This design was run with a modified .lib file in place of the original IHP SG13G2 PDK's. Gate delays, capacitances and power were changed (see the excerpt below), so these are not the results of the original IHP SG13G2. The PDK's .lef, .gds and wire RC files are unchanged.

===== src/rtl/fp_accumulator.sv =====
// ============================================================================
// Module   : fp_accumulator
// Purpose  : Sequential float32 accumulator wrapped around an external
//            combinational single-precision adder. It feeds the adder from
//            its own registers (add_a = accumulator, add_b = latched element)
//            and captures the adder result. It reduces one valid/ready packet
//            of float32 elements, terminated by in_last, into a sum and an
//            element count. The result is returned on a valid/ready port.
// Ports    : clk, rst_n (async, active low)
//            in_valid/in_ready/in_data/in_last  - element stream
//            add_a/add_b -> adder, add_result <- adder (combinational)
//            out_valid/out_ready/out_sum/out_count - packet result
//            busy - high in every state except IDLE
// Options  : FP_ACC_ZERO_BYPASS_EN - bypasses the adder when either operand
//            is +/-0, because the adder always inserts the hidden bit.
// Revision : 1.0 - initial release
// ============================================================================
`default_nettype none

module fp_accumulator #(
   parameter int CNT_W = 8
) (
   input  logic             clk,
   input  logic             rst_n,
   input  logic             in_valid,
   output logic             in_ready,
   input  logic [31:0]      in_data,
   input  logic             in_last,
   output logic [31:0]      add_a,
   output logic [31:0]      add_b,
   input  logic [31:0]      add_result,
   output logic             out_valid,
   input  logic             out_ready,
   output logic [31:0]      out_sum,
   output logic [CNT_W-1:0] out_count,
   output logic             busy
);

   localparam logic [1:0] S_IDLE  = 2'd0;
   localparam logic [1:0] S_ACCUM = 2'd1;
   localparam logic [1:0] S_ADD   = 2'd2;
   localparam logic [1:0] S_DONE  = 2'd3;

   localparam logic [CNT_W-1:0] C_CNT_MAX = {CNT_W{1'b1}};

   logic [1:0]       state_q, state_d;
   logic [31:0]      acc_q,   acc_d;
   logic [31:0]      b_q,     b_d;
   logic [CNT_W-1:0] count_q, count_d;
   logic             last_q,  last_d;

   logic             w_accept;
   logic             w_take;
   logic [31:0]      w_sum_sel;

   // ------------------------------------------------------------------------
   // Result selection
   // ------------------------------------------------------------------------
`ifdef FP_ACC_ZERO_BYPASS_EN
   // Sign bit is ignored: +0 and -0 are both treated as zero.
   always_comb begin
      w_sum_sel = add_result;
      if (b_q[30:0] == 31'd0) begin
         w_sum_sel = acc_q;
      end else if (acc_q[30:0] == 31'd0) begin
         w_sum_sel = b_q;
      end
   end
`else
   assign w_sum_sel = add_result;
`endif

   // ------------------------------------------------------------------------
   // State and datapath registers
   // ------------------------------------------------------------------------
   always_ff @(posedge clk or negedge rst_n) begin
      if (!rst_n) begin
         state_q <= S_IDLE;
         acc_q   <= 32'd0;
         b_q     <= 32'd0;
         count_q <= '0;
         last_q  <= 1'b0;
      end else begin
         state_q <= state_d;
         acc_q   <= acc_d;
         b_q     <= b_d;
         count_q <= count_d;
         last_q  <= last_d;
      end
   end

   // ------------------------------------------------------------------------
   // Next-state and datapath update
   // ------------------------------------------------------------------------
   assign w_accept = in_valid && in_ready;
   assign w_take   = out_valid && out_ready;

   always_comb begin
      state_d = state_q;
      acc_d   = acc_q;
      b_d     = b_q;
      count_d = count_q;
      last_d  = last_q;
      case (state_q)
         S_IDLE: begin
            if (w_accept) begin
               acc_d   = in_data;
               count_d = CNT_W'(1);
               last_d  = in_last;
               state_d = in_last ? S_DONE : S_ACCUM;
            end
         end
         S_ACCUM: begin
            if (w_accept) begin
               b_d     = in_data;
               last_d  = in_last;
               state_d = S_ADD;
            end
         end
         S_ADD: begin
            // The adder sees acc_q/b_q this cycle; its result is captured here.
            acc_d = w_sum_sel;
            if (count_q != C_CNT_MAX) begin
               count_d = count_q + CNT_W'(1);
            end
            state_d = last_q ? S_DONE : S_ACCUM;
         end
         default: begin // S_DONE
            if (w_take) begin
               acc_d   = 32'd0;
               b_d     = 32'd0;
               count_d = '0;
               state_d = S_IDLE;
            end
         end
      endcase
   end

   // ------------------------------------------------------------------------
   // Outputs
   // ------------------------------------------------------------------------
   always_comb begin
      // in_ready is forced low while reset is held, independent of state.
      in_ready  = rst_n && ((state_q == S_IDLE) || (state_q == S_ACCUM));
      out_valid = (state_q == S_DONE);
      busy      = (state_q != S_IDLE);
      add_a     = acc_q;
      add_b     = b_q;
      out_sum   = acc_q;
      out_count = count_q;
   end

endmodule

`default_nettype wire


===== config.mk =====
export PLATFORM = ihp-sg13g2
export DESIGN_NAME = fp_accumulator
export DESIGN_NICKNAME = d
export VERILOG_FILES = /design/src/rtl/fp_accumulator.sv
export SDC_FILE = /design/constraint.sdc
export NUM_CORES = 1
export LEC_CHECK = 0
export ABC_AREA = 1
export BUFFER_PORTS_ARGS = -buffer_cell sg13g2_buf_2
export CAP_MARGIN = 20
export CORE_MARGIN = 18
export CORE_UTILIZATION = 30
export DETAILED_ROUTE_END_ITERATION = 8
export LIB_FILES = /design/modified/sg13g2_stdcell_typ_1p20V_25C.lib
export SLEW_MARGIN = 5
export SYNTH_ARGS = -nofsm -noshare
export SYNTH_HDL_FRONTEND = slang
export SYNTH_SLANG_ARGS = --single-unit

===== constraint.sdc =====
create_clock -name clk -period 2.6 [get_ports clk]
set_clock_uncertainty 0.2 [all_clocks]
set_input_delay 0.65 -clock clk [delete_from_list [all_inputs] [get_ports clk]]
set_output_delay 0.65 -clock clk [all_outputs]
set_load 0.005 [all_outputs]

===== ihp-sg13g2_excerpts/config.mk =====
# Excerpt of ihp-sg13g2/config.mk
# A value set with ?= is a default, which the design's own settings replace.
export DONT_USE_CELLS += \
sg13g2_lgcp_1 \
sg13g2_sighold \
sg13g2_slgcp_1 \
sg13g2_dfrbp_2
export CORE_MARGIN ?= 17.5
export PLACE_DENSITY ?= 0.65
export MIN_ROUTING_LAYER    ?= Metal2
export MAX_ROUTING_LAYER    ?= Metal5

===== ihp-sg13g2_excerpts/tech.lef =====
# Excerpt of ihp-sg13g2/lef/sg13g2_tech.lef
LAYER Metal1
  TYPE ROUTING ;
  DIRECTION HORIZONTAL ;
  PITCH 0.42 ;
  WIDTH 0.16 ;
END Metal1
LAYER Metal2
  TYPE ROUTING ;
  DIRECTION VERTICAL ;
  PITCH 0.48 ;
  WIDTH 0.20 ;
END Metal2
LAYER Metal3
  TYPE ROUTING ;
  DIRECTION HORIZONTAL ;
  PITCH 0.42 ;
  WIDTH 0.20 ;
END Metal3
LAYER Metal4
  TYPE ROUTING ;
  DIRECTION VERTICAL ;
  PITCH 0.48 ;
  WIDTH 0.20 ;
END Metal4
LAYER Metal5
  TYPE ROUTING ;
  DIRECTION HORIZONTAL ;
  PITCH 0.42 ;
  WIDTH 0.20 ;
END Metal5
# Excerpt of ihp-sg13g2/lef/sg13g2_stdcell.lef
SITE CoreSite
  CLASS CORE ;
  SIZE 0.48 BY 3.78 ;
END CoreSite

===== ihp-sg13g2_excerpts/setRC.tcl =====
# Excerpt of ihp-sg13g2/setRC.tcl
# kohm/um and pF/um, for estimates until the routed wires are extracted.
set_layer_rc -layer Metal2 -resistance 2.53519E-03 -capacitance 1.69121E-04
set_layer_rc -layer Metal3 -resistance 1.54329E-03 -capacitance 1.82832E-04
set_layer_rc -layer Metal4 -resistance 6.31424E-04 -capacitance 1.66454E-04
set_layer_rc -layer Metal5 -resistance 6.84051E-04 -capacitance 8.57431E-05
set_wire_rc -signal -resistance 2.07259E-03 -capacitance 1.73072E-04
set_wire_rc -clock -resistance 2.48603E-03 -capacitance 1.44812E-04

===== ihp-sg13g2_excerpts/modified/cells.lib =====
/* Modified .lib (not the original IHP SG13G2 values) */
/* Excerpt of the modified library that the flow read. Cells: for some kinds of gate, the type with
   the most total area after synthesis of run 1. Some cells of the worst setup path after layout of
   run 1 are included. Delay tables are given for some arcs of that path, cut to the rows and
   columns near its slews and loads. Further tables are examples, with their first few index points
   only. Other cells, attributes and tables are omitted. */
/* /design/modified/sg13g2_stdcell_typ_1p20V_25C.lib (modified) */
library (sg13g2_stdcell_typ_1p20V_25C) {
  delay_model : table_lookup;
  capacitive_load_unit (1,pf);
  leakage_power_unit : "1pW";
  time_unit : "1ns";
  voltage_unit : "1V";
  input_threshold_pct_fall : 50;
  input_threshold_pct_rise : 50;
  nom_voltage : 1.2;
  output_threshold_pct_fall : 50;
  output_threshold_pct_rise : 50;
  slew_lower_threshold_pct_fall : 20;
  slew_lower_threshold_pct_rise : 20;
  slew_upper_threshold_pct_fall : 80;
  slew_upper_threshold_pct_rise : 80;
  power_lut_template (POWER_7x7ds1) {
    variable_1 : input_transition_time;
    variable_2 : total_output_net_capacitance;
  }
  lu_table_template (TIMING_DELAY_7x7ds1) {
    variable_1 : input_net_transition;
    variable_2 : total_output_net_capacitance;
  }
  power_lut_template (passive_POWER_7x1ds1) {
    variable_1 : input_transition_time;
  }
  cell (sg13g2_a21oi_2) {
    area : 14.5152;
    cell_leakage_power : 524.286;
    pin (Y) {
      direction : "output";
      function : "!((A1*A2)+B1)";
      max_capacitance : 0.6;
      timing () {
        related_pin : "A1";
        timing_sense : negative_unate;
        timing_type : combinational;
        cell_rise (TIMING_DELAY_7x7ds1) {
          index_1 ("0.0186, 0.0966, 0.174");
          index_2 ("0.001, 0.0468, 0.078");
          values ( \
            "0.0405547, 0.169594, 0.255552", \
            "0.063933, 0.200348, 0.286743", \
            "0.0762276, 0.22612, 0.313602" \
          );
        }
      }
      internal_power () {
        related_pin : "B1";
        rise_power (POWER_7x7ds1) {
          index_1 ("0.0186, 0.0966");
          index_2 ("0.001, 0.0468");
          values ( \
            "0.00690408, 0.0084924", \
            "0.00688274, 0.00780539" \
          );
        }
      }
    }
    pin (A1) {
      direction : "input";
      capacitance : 0.00395287;
    }
    pin (A2) {
      direction : "input";
      capacitance : 0.00413459;
    }
    pin (B1) {
      direction : "input";
      capacitance : 0.00383527;
    }
  }
  cell (sg13g2_buf_1) {
    area : 7.2576;
    cell_leakage_power : 234.975;
    pin (X) {
      direction : "output";
      function : "A";
      max_capacitance : 0.3;
    }
    pin (A) {
      direction : "input";
      capacitance : 0.00192388;
    }
  }
  cell (sg13g2_buf_2) {
    area : 9.072;
    pin (X) {
      direction : "output";
      function : "A";
      max_capacitance : 0.6;
      timing () {
        related_pin : "A";
        timing_sense : positive_unate;
        timing_type : combinational;
        cell_fall (TIMING_DELAY_7x7ds1) {
          index_1 ("0.0186, 0.0966");
          index_2 ("0.001, 0.0468");
          values ( \
            "0.0842458, 0.169144", \
            "0.134314, 0.221006" \
          );
        }
      }
    }
    pin (A) {
      direction : "input";
      capacitance : 0.00222637;
    }
  }
  cell (sg13g2_dfrbpq_1) {
    area : 48.9888;
    cell_leakage_power : 673.881;
    pin (Q) {
      direction : "output";
      function : "IQ";
      max_capacitance : 0.3;
      timing () {
        related_pin : "CLK";
        timing_sense : non_unate;
        timing_type : rising_edge;
        cell_fall (TIMING_DELAY_7x7ds1) {
          index_1 ("0.0186, 0.0966");
          index_2 ("0.0234, 0.039");
          values ( \
            "0.232121, 0.270541", \
            "0.274007, 0.312579" \
          );
        }
      }
    }
    pin (CLK) {
      direction : "input";
      capacitance : 0.00254811;
      internal_power () {
        rise_power (passive_POWER_7x1ds1) {
          index_1 ("0.0186, 0.0966, 0.174");
          values ( \
            "0.0141399, 0.0136454, 0.0136792" \
          );
        }
      }
    }
    pin (D) {
      direction : "input";
      capacitance : 0.00130605;
    }
    pin (RESET_B) {
      direction : "input";
      capacitance : 0.00467973;
    }
    ff (IQ,IQN) {
      clear : "RESET_B'";
      clocked_on : "CLK";
      next_state : "D";
    }
  }
  cell (sg13g2_inv_1) {
    area : 5.4432;
    cell_leakage_power : 136.717;
    pin (Y) {
      direction : "output";
      function : "!(A)";
      max_capacitance : 0.3;
      timing () {
        related_pin : "A";
        timing_sense : negative_unate;
        timing_type : combinational;
        cell_fall (TIMING_DELAY_7x7ds1) {
          index_1 ("0.0186, 0.0966, 0.174, 0.3294");
          index_2 ("0.001, 0.0234");
          values ( \
            "0.0210768, 0.0764771", \
            "0.0420653, 0.124921", \
            "0.0534312, 0.161009", \
            "0.0678062, 0.21501" \
          );
        }
      }
    }
    pin (A) {
      direction : "input";
      capacitance : 0.00272408;
    }
  }
  cell (sg13g2_nand2_1) {
    area : 7.2576;
    cell_leakage_power : 130.805;
    pin (Y) {
      direction : "output";
      function : "!(A*B)";
      max_capacitance : 0.3;
      timing () {
        related_pin : "A";
        timing_sense : negative_unate;
        timing_type : combinational;
        cell_rise (TIMING_DELAY_7x7ds1) {
          index_1 ("0.0186, 0.0966");
          index_2 ("0.001, 0.0234");
          values ( \
            "0.0170385, 0.0651452", \
            "0.0327792, 0.0971347" \
          );
        }
      }
      internal_power () {
        related_pin : "B";
        rise_power (POWER_7x7ds1) {
          index_1 ("0.0186, 0.0966");
          index_2 ("0.001, 0.0234, 0.039");
          values ( \
            "0.00326086, 0.00350749, 0.00346623", \
            "0.00300584, 0.00327993, 0.00328862" \
          );
        }
      }
    }
    pin (A) {
      direction : "input";
      capacitance : 0.00222217;
    }
    pin (B) {
      direction : "input";
      capacitance : 0.00229315;
    }
  }
  cell (sg13g2_nor2_1) {
    area : 7.2576;
    cell_leakage_power : 182.432;
    pin (Y) {
      direction : "output";
      function : "!(A+B)";
      max_capacitance : 0.3;
      timing () {
        related_pin : "B";
        timing_sense : negative_unate;
        timing_type : combinational;
        cell_rise (TIMING_DELAY_7x7ds1) {
          index_1 ("0.0966, 0.174");
          index_2 ("0.001, 0.0234, 0.039");
          values ( \
            "0.0431555, 0.150359, 0.217102", \
            "0.0522989, 0.174972, 0.242667" \
          );
        }
      }
    }
    pin (A) {
      direction : "input";
      capacitance : 0.00276702;
    }
    pin (B) {
      direction : "input";
      capacitance : 0.00265634;
    }
  }
  cell (sg13g2_o21ai_1) {
    area : 9.072;
    cell_leakage_power : 176.03;
    pin (Y) {
      direction : "output";
      function : "!((A1+A2)*B1)";
      max_capacitance : 0.3;
      timing () {
        related_pin : "A1";
        timing_sense : negative_unate;
        timing_type : combinational;
        cell_rise (TIMING_DELAY_7x7ds1) {
          index_1 ("0.0186, 0.0966, 0.174");
          index_2 ("0.001, 0.0234, 0.039");
          values ( \
            "0.0735256, 0.24599, 0.364082", \
            "0.104883, 0.281635, 0.400039", \
            "0.125272, 0.312142, 0.430979" \
          );
        }
      }
    }
    pin (A1) {
      direction : "input";
      capacitance : 0.00225894;
    }
    pin (A2) {
      direction : "input";
      capacitance : 0.0022382;
    }
    pin (B1) {
      direction : "input";
      capacitance : 0.00215045;
    }
  }
}

The following results are with the modified .lib, not the original.
# After elaboration in Yosys (flattened, before gate mapping)
# Cells that the tools add are included.
[totals]
output_inout_bits = 107
in_bits = 69
elab_cells = 45
regBits = 75
[op_classes]
muxes = 14
bitwise = 2
n_reduce_logical = 16
n_addsub = 1
eq_ne = 7
[ops]
columns = ["cell", "n"]
rows = [
  ["$pmux 32 s3", 1],
  ["$mux 32", 2],
  ["$pmux 32 s2", 1],
  ["$mux 8", 3],
  ["$pmux 8 s3", 1],
  ["$mux 2", 5],
  ["$reduce_and 3->1", 3],
  ["$add 8x1->8 const B", 1],
  ["$ne 8x8->1 const B", 1],
  ["$ne 2x2->1 const B", 3],
  ["$pmux 2 s3", 1],
  ["$eq 2x2->1 const B", 2],
  ["$reduce_and 4->1", 1],
  ["$reduce_bool 2->1", 2],
  ["$reduce_bool 4->1", 1],
  ["$reduce_or 2->1", 2],
  ["$logic_and 1x1->1", 3],
  ["$reduce_bool 3->1", 1],
  ["$eq 2x1->1 const B", 1],
  ["$logic_not 2->1", 1],
  ["$not 1->1", 2],
  ["$reduce_and 2->1", 1],
  ["$logic_or 1x1->1", 1],
]

# Depth between registers and ports, before layout
# Gate-level depths: netlist of run 1.
[depth]
word_depth = 6
mapped_depth = 9

# Least setup slack after synthesis of run 1
# OpenSTA, ideal clock, no wires.
[synth_timing]
path_kind = "input to register"
from = "input port rst_n"
to = "register acc_q[27], in the netlist add_a[27]"
setup_ns = 0.134
n_path_buf = 3
setup_slack_ns = 1.013
stages = 8
t_arrival_ns = 1.253
cell_sequence = "inv_2 > nor2_2 > nand2_2 > a22oi_1 > buf_8 > buf_16 > buf_16 > a21oi_2"
[synth_between]
elab_chain_len = 4
[synth_lines]
columns = ["element", "line_no", "rtl"]
rows = [
  ["start, declared", "24", "input logic rst_n,"],
  ["$logic_and 1x1->1", "144", "in_ready = rst_n && ((state_q == S_IDLE) || (state_q == S_ACCUM));"],
  ["named net in_ready", "26", "output logic in_ready,"],
  ["$logic_and 1x1->1", "95", "assign w_accept = in_valid && in_ready;"],
  ["$ne 2x2->1 (no line)", "--", ""],
  ["$reduce_and 3->1 (no line)", "--", ""],
  ["end signal, assigned", "79", "acc_q <= 32'd0;"],
  ["end signal, assigned", "85", "acc_q <= acc_d;"],
  ["end, declared", "47", "logic [31:0] acc_q, acc_d;"],
]
# The timed path passes the listed nets, and every way through them passes these cells.
# A chain may end at the register's enable or synchronous reset.

# Worst setup path after layout of run 1
[layout_timing]
from = "register state_q[1]"
to = "output port busy"
[layout_between]
elab_chain_len = 1
[layout_lines]
columns = ["element", "line_no", "rtl"]
rows = [
  ["start, declared", "46", "logic [1:0] state_q, state_d;"],
  ["start signal, assigned", "84", "state_q <= state_d;"],
  ["$reduce_bool 2->1", "146", "busy = (state_q != S_IDLE);"],
  ["end, declared", "36", "output logic busy"],
]
# No other way between the ends.

# Cells and area after synthesis of run 1, for the excerpt's cell types
[synth_cells_by_type]
columns = ["cell", "n", "area_um2"]
rows = [
  ["dfrbpq_1", 75, 3674.2],
  ["a21oi_2", 30, 435.5],
  ["nand2_1", 57, 413.7],
  ["o21ai_1", 36, 326.6],
  ["buf_1", 39, 283.0],
  ["nor2_1", 39, 283.0],
  ["inv_1", 47, 255.8],
  ["buf_2", 3, 27.2],
  ["other types (13)", 69, 913.2],
  ["total", 395, 6612.2],
]

# Worst setup path after layout of run 1, arc by arc
# Loads are pin plus wire capacitance. Wire resistance can move a delay away from a plain table lookup.
[layout_launch]
path_kind = "register to output"
launch_clock_arrival_ns = 0.3917
[layout_path_arcs]
columns = ["cell", "pins", "edge_in_out", "input_wire_delay_ns", "in_slew_ns", "load_cap_pF", "arc_delay_ns"]
rows = [
  ["dfrbpq_1", "CLK to Q", "rise to fall", 0.0000, 0.0398, 0.0285, 0.2557],
  ["nor2_1", "B to Y", "fall to rise", 0.0006, 0.1034, 0.0206, 0.1386],
  ["inv_1", "A to Y", "rise to fall", 0.0001, 0.1406, 0.0068, 0.0735],
  ["buf_2", "A to X", "fall to fall", 0.0001, 0.0503, 0.0079, 0.1174],
]
[layout_path_end]
t_arrival_ns = 0.9778
t_required_ns = 1.7500
setup_slack_ns = 0.7722

The following results are with the modified .lib, not the original.
==> results of run 1 <==
==> per-layer routing <==
metal	up-vias	share of wire [%]
Metal1	1692	-
Metal4	0	0.86
Metal2	1411	54
Metal3	42	45
Metal5	-	0
==> area by class of cell <==
type                            count  area [sq um]  share of cell area, %
Timing Repair Buffer              218          1900                   22.0
Clock buffer                       17           749                   8.65
Multi-Input combinational cell    219          2050                   23.6
Clock inverter                      5          27.2                  0.314
Sequential cell                    75          3670                   42.4
Inverter                           48           263                   3.04
==> state kept, by name, summed over array words and instances (netlist names) <==
name,count
state_q,2
out_count,8
add_a,32
last_q,1
add_b,32
==> worst min-delay path, delay by kind of cell, from the launching register on <==
family	cells	cell delay (ns)
compound gates	1	0.04
flops	1	0.20
simple gates	1	0.03
==> layout by cell type, fill, tap and decap left out, drive strengths merged, types with 3 or more instances in the layout <==
cell	n
buf	235
dfrbpq	75
nand2	61
inv	53
nor2	40
o21ai	36
a21oi	36
a22oi	33
nand3	7
nand2b	3
==> synth_stat cells <==
cell and count:
buf_4 3, nor2_1 39, nor3_1 1, a22oi_1 33
nand2b_1 3, nor2_2 1, nand3_1 7, nand2_1 57
buf_8 4, dfrbpq_1 75, buf_2 3, o21ai_1 36
inv_2 1, buf_16 4, buf_1 39, nand2_2 4
a21oi_2 30, a21oi_1 6, inv_1 47, nor2b_1 1
nand4_1 1
==> cells by family after synthesis <==
kind of cell    after synthesis
buf+inv                     101
flops                        75
compound gates              105
simple gates                114
==> final timing paths <==
check,cells after the start,startpoint,slack [ns],end
max,3,state_q[1],0.77,busy
min,2,add_b[19],0.1,add_b[19]
max reg2reg,6,state_q[1],0.95,add_a[4]
min reg2reg,2,add_b[19],0.1,add_b[19]
max in group asynchronous,4,rst_n,0.91,add_a[27]
min in group asynchronous,2,rst_n,0.56,add_a[31]
==> report_power, final <==
group	switching [mW]	total, mW	internal, mW
Sequential	0.207	3.12	2.91
Combinational	0.730	1.52	0.792
Clock	0.351	1.23	0.877
==> qor.yml, run 1 <==
critical_path:
  cpPeakStageDelay_ns: 0.26
  crit_chain: "nor2_1, inv_1, buf_2"
  end_kind: "primary output"
  slowest_stage: "dfrbpq_1"
  critPathLaunchType: "flip-flop"
  required_ns: 1.75
  cpLargestDelayFamily: "flip-flops"
  path_max_fanout: 6
  arrival_ns: 0.98
  crit_type: "flip-flop to primary output"
  critPathBufInv: 2
synth:
  ys_types: 21
  syn_area_sq_um: 6610
  synth-compound-area-share_pct: 17.8
  yosys.area_share.simple_pct: 13.2
  synth_comb_area_leader: "compound AO/OA/AOI/OAI gates"
  synth-seq-cells: 75
  yosysTopAreaCell: "dfrbpq_1"
  synthXorXnorAreaFrac_pct: 0
  ys_seq_area_share_pct: 55.6
  muxShareOfSynthArea_pct: 0
  yosysWarningCount: 1
  synthesis.nets: 464
  avgSynthCellArea_sq_um: 16.7
  synth_top_area_share_pct: 55.6
  synth_area_leaders: "dfrbpq_1, a21oi_2, nand2_1"
  synth_cells: 395
sta:
  finalCritPeriodShare_pct: 70.3
  maxSlewViolCount: 0
  period_needed_ns: 1.83
  worst_slew_pin_slew_ns: 0.298
  hold_viol: 0
  max_slew_margin_pct: 88.1
  hold_ws_ns: 0.0982
  fin_tns_setup_ns: 0
  drv_fanout: 1
  setup_viol: 0
  rsz0062_at_grt: "false"
  fin_ws_ns: 0.772
  max_freq_mhz: 547
clock_tree:
  postCtsHoldBufs: 0
  postCtsSetupRepairBufs: 0
  insertion_delay_ns: 0.39
  numCtsBuffers: 17
  cts_sinks: 75
  clockBufferDepth: 2
  root_buffer: "buf_8"
  path_clk_slew_ns: 0.04
  cts_tree: "done"
  cts_resized: 0
  htreeDepth: 4
floorplanning:
  row_count: 39
  core-area_sq_um: 21800
  die_area_sq_um: 34000
  fp.dieW_um: 184
  num_tap_cells: 0
  num_io_pins: 176
  start_util_pct: 30.3
  die_y_um: 184
global_routing:
  grt_use_metal4_pct: 0
  globalRoute.totalOverflow: 0
  top_usage_layer: "Metal2"
  grt_pass1_wl_mm: 24.3
  grt_pass1_vias: 3409
  metal2_usage_pct: 16.3
  metal3_usage_pct: 10.6
  grtUsageTotal_pct: 6.58
  antenna_found_initial: 0
  grt_start_max_net_pins: 17
place:
  dpl.cell_count: 560
  dp_hpwl_mm: 13.8
  placed_area_sq_um: 7890
  gp_congestion: 0.576
  place_worst_setup_slack_ns: 0.477
  io_buffers: 175
cells_and_area:
  num-nets-final: 648
  syn_to_final_growth_pct: 31.0
  final_area_sq_um: 8660
  fin_util_pct: 39.7
  diodes: 0
  layout-drive-gt1-share_pct: 39.3
  final_cells: 582
  fill_cells: 1390
routing:
  drt_iter0_markers: 145
  wl_metal4_um: 141
  wire_per_inst_um: 28.2
  drcViolationCount: 0
  wl_metal3_mm: 7.46
  postRouteAntennaNets: 0
  via_per_inst: 5.40
  num_vias: 3145
  routed_wl_mm: 16.4
  dr.pass1.iters: 4
  metal2Wirelength_mm: 8.81
worst_hold_path:
  hp-class: "flip-flop to flip-flop"
power:
  finalPower_mw: 5.87
  irDropWorstVdd_uv: 7460
  p_per_area_nw_per_um2: 677
  leakagePower_nw: 1160
outcome:
  status: "complete, but fails checks"
  violations: "fanout limit"
flow_run:
  max_cap_violations: 0
Power figures use the tool's default switching activity.
==> inputs of run 2 (changes only) <==
==> constraint.sdc (replaced) <==
create_clock -name clk -period 1.61 [get_ports clk]
set_clock_uncertainty 0.2 [all_clocks]
set_input_delay 0.4025 -clock clk [delete_from_list [all_inputs] [get_ports clk]]
set_output_delay 0.4025 -clock clk [all_outputs]
set_load 0.005 [all_outputs]
The following results are with the modified .lib, not the original.
==> qor.yml, run 2 (synthesis results as in run 1) <==
outcome:
  status: "complete, but fails checks"
  violations: "fanout limit"
place:
  io_buffers: 175
  dp_hpwl_mm: 14.3
  gp_congestion: 0.570
sta:
  period_needed_ns: 1.53
  max_slew_margin_pct: 88.2
  rsz0062_at_grt: "false"
  max_freq_mhz: 652
  drv_fanout: 1
  worst_slew_pin_slew_ns: 0.295
  finalCritPeriodShare_pct: 95.3
  hold_viol: 0
  maxSlewViolCount: 0
  fin_tns_setup_ns: 0
  setup_viol: 0
power:
  power_frac_clock_pct: 20.7
  leakagePower_nw: 1160
  p_per_area_nw_per_um2: 1080
  p_switching_mw: 2.13
  combPwrFrac_pct: 26.6
  power_frac_seq_pct: 52.7
  irDropWorstVdd_uv: 27500
  finalPower_mw: 9.59
  p_int_mw: 7.46
  switching_share_pct: 22.2
global_routing:
  grt_pass1_vias: 3445
  grt_pass1_wl_mm: 25.3
  globalRoute.totalOverflow: 0
  grt_start_max_net_pins: 17
  grtUsageTotal_pct: 6.80
  antenna_found_initial: 0
floorplanning:
  start_util_pct: 30.3
  fp.dieW_um: 184
  core-area_sq_um: 21800
  die_area_sq_um: 34000
  num_tap_cells: 0
  die_y_um: 184
  row_count: 39
  num_io_pins: 176
critical_path:
  path_max_fanout: 6
  critPathLaunchType: "flip-flop"
  arrival_ns: 0.93
  crit_type: "flip-flop to primary output"
  required_ns: 1.01
  r2r_slack_ns: 0.14
  r2r-start: "state_q[1]"
  rr_worst_depth: 6
  crit-reg2reg-capture: "add_a[3]"
  end_kind: "primary output"
routing:
  wl_metal4_um: 261
  wl_metal3_mm: 7.80
  drt_iter0_markers: 164
  postRouteAntennaNets: 0
  drcViolationCount: 0
  num_vias: 3231
  via_per_inst: 5.38
  dr.pass1.iters: 6
  wire_per_inst_um: 28.8
  metal2Wirelength_mm: 9.24
  routed_wl_mm: 17.3
clock_tree:
  path_clk_slew_ns: 0.04
  cts_sinks: 75
  root_buffer: "buf_8"
  htreeDepth: 4
  clockBufferDepth: 2
  postCtsSetupRepairBufs: 0
  cts_tree: "done"
  numCtsBuffers: 17
  insertion_delay_ns: 0.39
worst_hold_path:
  hold_path_end: "add_b[10]"
  min_from: "in_data[10]"
  hp-class: "input pin to flip-flop"
  min_path_cells: 3
cells_and_area:
  layout-drive-gt1-share_pct: 40.6
  final-seq-area_sq_um: 3680
  multi_input_area_sq_um: 2050
  final_common_cell: "buf_2"
  syn_to_final_growth_pct: 33.9
  layout_common_cells: "buf_2, dfrbpq_1, nand2_1, inv_1, buf_1"
  fill_cells: 1342
  num-nets-final: 667
  diodes: 0
flow_run:
  max_cap_violations: 0
run 2: per-layer routing:
metal	vias up	GRT usage, %	part of all wire (%)
Metal5	-	0	0
Metal4	0	0	1.5
Metal3	40	11.0	45
Metal2	1459	16.8	53
Metal1	1732	-	-
run 2: through the flow:
stage | cell area [sq um] | hold slack, ns | setup slack, ns | std cells | util [%]
2_1_floorplan | 6610 | 0.0792 | 0.271 | 395 | -
3_3_place_gp | 8030 | 0.0850 | -0.00584 | 576 | 36.8
3_5_place_dp | 8030 | 0.0876 | -0.0521 | 576 | 36.8
4_1_cts | 8840 | 0.00144 | 0.0382 | 600 | 40.6
5_1_grt | 8860 | 0.00151 | 0.000656 | 601 | 40.6
6_report | 8860 | 0.0217 | 0.0752 | 601 | 40.6
run 2: worst max-delay path by stage:
stage	start	end	slack (ns)	depth (start not counted)
detailed placement	rst_n	add_a[3]	-0.05	9
global route	state_q[1]	busy	0.0007	3
finish	state_q[1]	busy	0.08	3
floorplan	rst_n	add_a[27]	0.27	8
global placement	rst_n	add_a[4]	-0.006	9
CTS	state_q[0]	busy	0.04	3
run 2: power by group through the flow:
stage / Sequential [mW] / Clock (mW) / Combinational [mW]
floorplan: 5.00 / 0 / 1.55
global placement: 5.06 / 0 / 2.52
detailed placement: 5.09 / 0 / 2.58
CTS: 5.06 / 2.03 / 2.59
global route: 5.14 / 2.11 / 2.83
finish: 5.05 / 1.99 / 2.55
run 2: worst max-delay path: stages, from the launching register on:
cell	delay, ns
dfrbpq_1	0.26
nor2_2	0.10
inv_1	0.06
buf_2	0.12
run 2: cell type report:
type	instances	share of cell area, %
Sequential cell	75	41.5
Timing Repair Buffer	237	23.6
Inverter	48	2.97
Multi-Input combinational cell	219	23.2
Clock inverter	5	0.307
Clock buffer	17	8.46
run 2: what timing repair did:
action,in CTS,in global routing
setup endpoints to repair,1,1
gates resized for setup,1,1
pin swaps,0,0
endpoints found under the hold margin,2,1
hold buffers,2,1
==> inputs of run 3 (changes only) <==
--- a/config.mk
+++ b/config.mk
@@ -8,10 +8,14 @@
 export ABC_AREA = 1
 export BUFFER_PORTS_ARGS = -buffer_cell sg13g2_buf_2
 export CAP_MARGIN = 20
+export CELL_PAD_IN_SITES_DETAIL_PLACEMENT = 0
+export CELL_PAD_IN_SITES_GLOBAL_PLACEMENT = 1
 export CORE_MARGIN = 18
 export CORE_UTILIZATION = 30
 export DETAILED_ROUTE_END_ITERATION = 8
 export LIB_FILES = /design/modified/sg13g2_stdcell_typ_1p20V_25C.lib
+export PLACE_DENSITY_LB_ADDON = 0.1
+export SKIP_CTS_REPAIR_TIMING = 1
 export SLEW_MARGIN = 5
 export SYNTH_ARGS = -nofsm -noshare
 export SYNTH_HDL_FRONTEND = slang
The following results are with the modified .lib, not the original.
==> qor.yml, run 3 (synthesis results as in run 1) <==
outcome:
  status: "complete, but fails checks"
  violations: "fanout limit"
clock_tree:
  cts_sinks: 75
  clockBufferDepth: 2
  numCtsBuffers: 17
  insertion_delay_ns: 0.39
  cts_tree: "done"
  htreeDepth: 4
  path_clk_slew_ns: 0.04
  root_buffer: "buf_8"
critical_path:
  required_ns: 1.01
  r2r-start: "state_q[0]"
  critPathLaunchType: "flip-flop"
  crit_type: "flip-flop to primary output"
  crit-reg2reg-capture: "add_a[20]"
  r2r_slack_ns: 0.27
  end_kind: "primary output"
  rr_worst_depth: 7
  arrival_ns: 0.90
  path_max_fanout: 6
cells_and_area:
  syn_to_final_growth_pct: 34.0
  layout-drive-gt1-share_pct: 41.3
  final_area_sq_um: 8860
  fin_util_pct: 40.7
  diodes: 0
  layout_common_cells: "buf_2, dfrbpq_1, nand2_1, inv_1, buf_1"
  fill_cells: 1409
  num-nets-final: 669
  final_common_cell: "buf_2"
sta:
  finalCritPeriodShare_pct: 93.4
  max_freq_mhz: 665
  period_needed_ns: 1.50
  setup_viol: 0
  max_slew_margin_pct: 85.8
  fin_tns_setup_ns: 0
  drv_fanout: 1
  hold_viol: 0
  maxSlewViolCount: 0
  rsz0062_at_grt: "false"
  worst_slew_pin_slew_ns: 0.357
routing:
  via_per_inst: 5.18
  dr.pass1.iters: 4
  metal2Wirelength_mm: 9.11
  top_layer_used: "Metal4"
  postRouteAntennaNets: 0
  wl_metal3_mm: 7.99
  num_vias: 3124
  wl_metal4_um: 103
  routed_wl_mm: 17.2
  drcViolationCount: 0
  wire_per_inst_um: 28.5
  drt_iter0_markers: 69
worst_hold_path:
  min_from: "in_data[6]"
  hold_path_end: "add_b[6]"
  hp-class: "input pin to flip-flop"
  min_path_cells: 3
floorplanning:
  fp.dieW_um: 184
  row_count: 39
  die_area_sq_um: 34000
  core-area_sq_um: 21800
  num_io_pins: 176
  num_tap_cells: 0
  start_util_pct: 30.3
  die_y_um: 184
power:
  finalPower_mw: 9.55
  irDropWorstVdd_uv: 12000
  p_per_area_nw_per_um2: 1080
  leakagePower_nw: 1150
place:
  placed_area_sq_um: 8070
  dp_hpwl_mm: 14.4
  io_buffers: 175
  gp_congestion: 0.556
global_routing:
  grt_pass1_wl_mm: 25.9
  grt_start_max_net_pins: 17
  grt_pass1_vias: 3537
  globalRoute.totalOverflow: 0
  grtUsageTotal_pct: 6.92
  antenna_found_initial: 0
flow_run:
  max_cap_violations: 0
## run 3: cell types whose count changed in the layout (fill, tap and decap cells not counted)
cell           before  now
dfrbpq_2            1    0
buf_2             189  195
dfrbpq_1           74   75
dlygate4sd3_1       3    1
buf_1              45   43
## run 3: power breakdown
group	internal (mW)	total [mW]	switching [mW]
logic	1.35	2.53	1.18
registers	4.70	5.03	0.333
clock network	1.41	1.99	0.572
## run 3: how the worst max path moves through the flow
stage,cells after the start,from,endpoint
6_report,3,state_q[0],busy
5_1_grt,3,state_q[0],busy
4_1_cts,3,state_q[1],busy
3_5_place_dp,4,rst_n,add_a[13]
3_3_place_gp,10,rst_n,add_b[31]
2_1_floorplan,8,rst_n,add_a[27]
## run 3: routing by layer
layer,track usage [%],up-vias
Metal1,-,1737
Metal2,16.7,1368
Metal3,11.5,19
Metal4,0,0
Metal5,0,-
## run 3: layout make-up
cell class / count / area (sq um) / area share, %
Sequential cell: 75 / 3670 / 41.5
Timing Repair Buffer: 239 / 2100 / 23.7
Multi-Input combinational cell: 219 / 2050 / 23.1
Clock buffer: 17 / 749 / 8.46
Inverter: 48 / 263 / 2.97
Clock inverter: 5 / 27.2 / 0.307
## run 3: worst max-delay path, cell delays in order, from the launching register on
cell,delay [ns]
dfrbpq_1,0.26
nor2_2,0.08
inv_1,0.05
buf_2,0.12
## run 3: per-stage QoR
stage	std cells	setup slack (ns)	hold slack, ns
after floorplan	395	0.271	0.0792
after global placement	580	0.0629	0.0864
after detailed placement	580	0.0298	0.0893
after CTS	602	0.0385	-0.0173
after global routing	603	0.0238	0.00660
final	603	0.107	0.0195
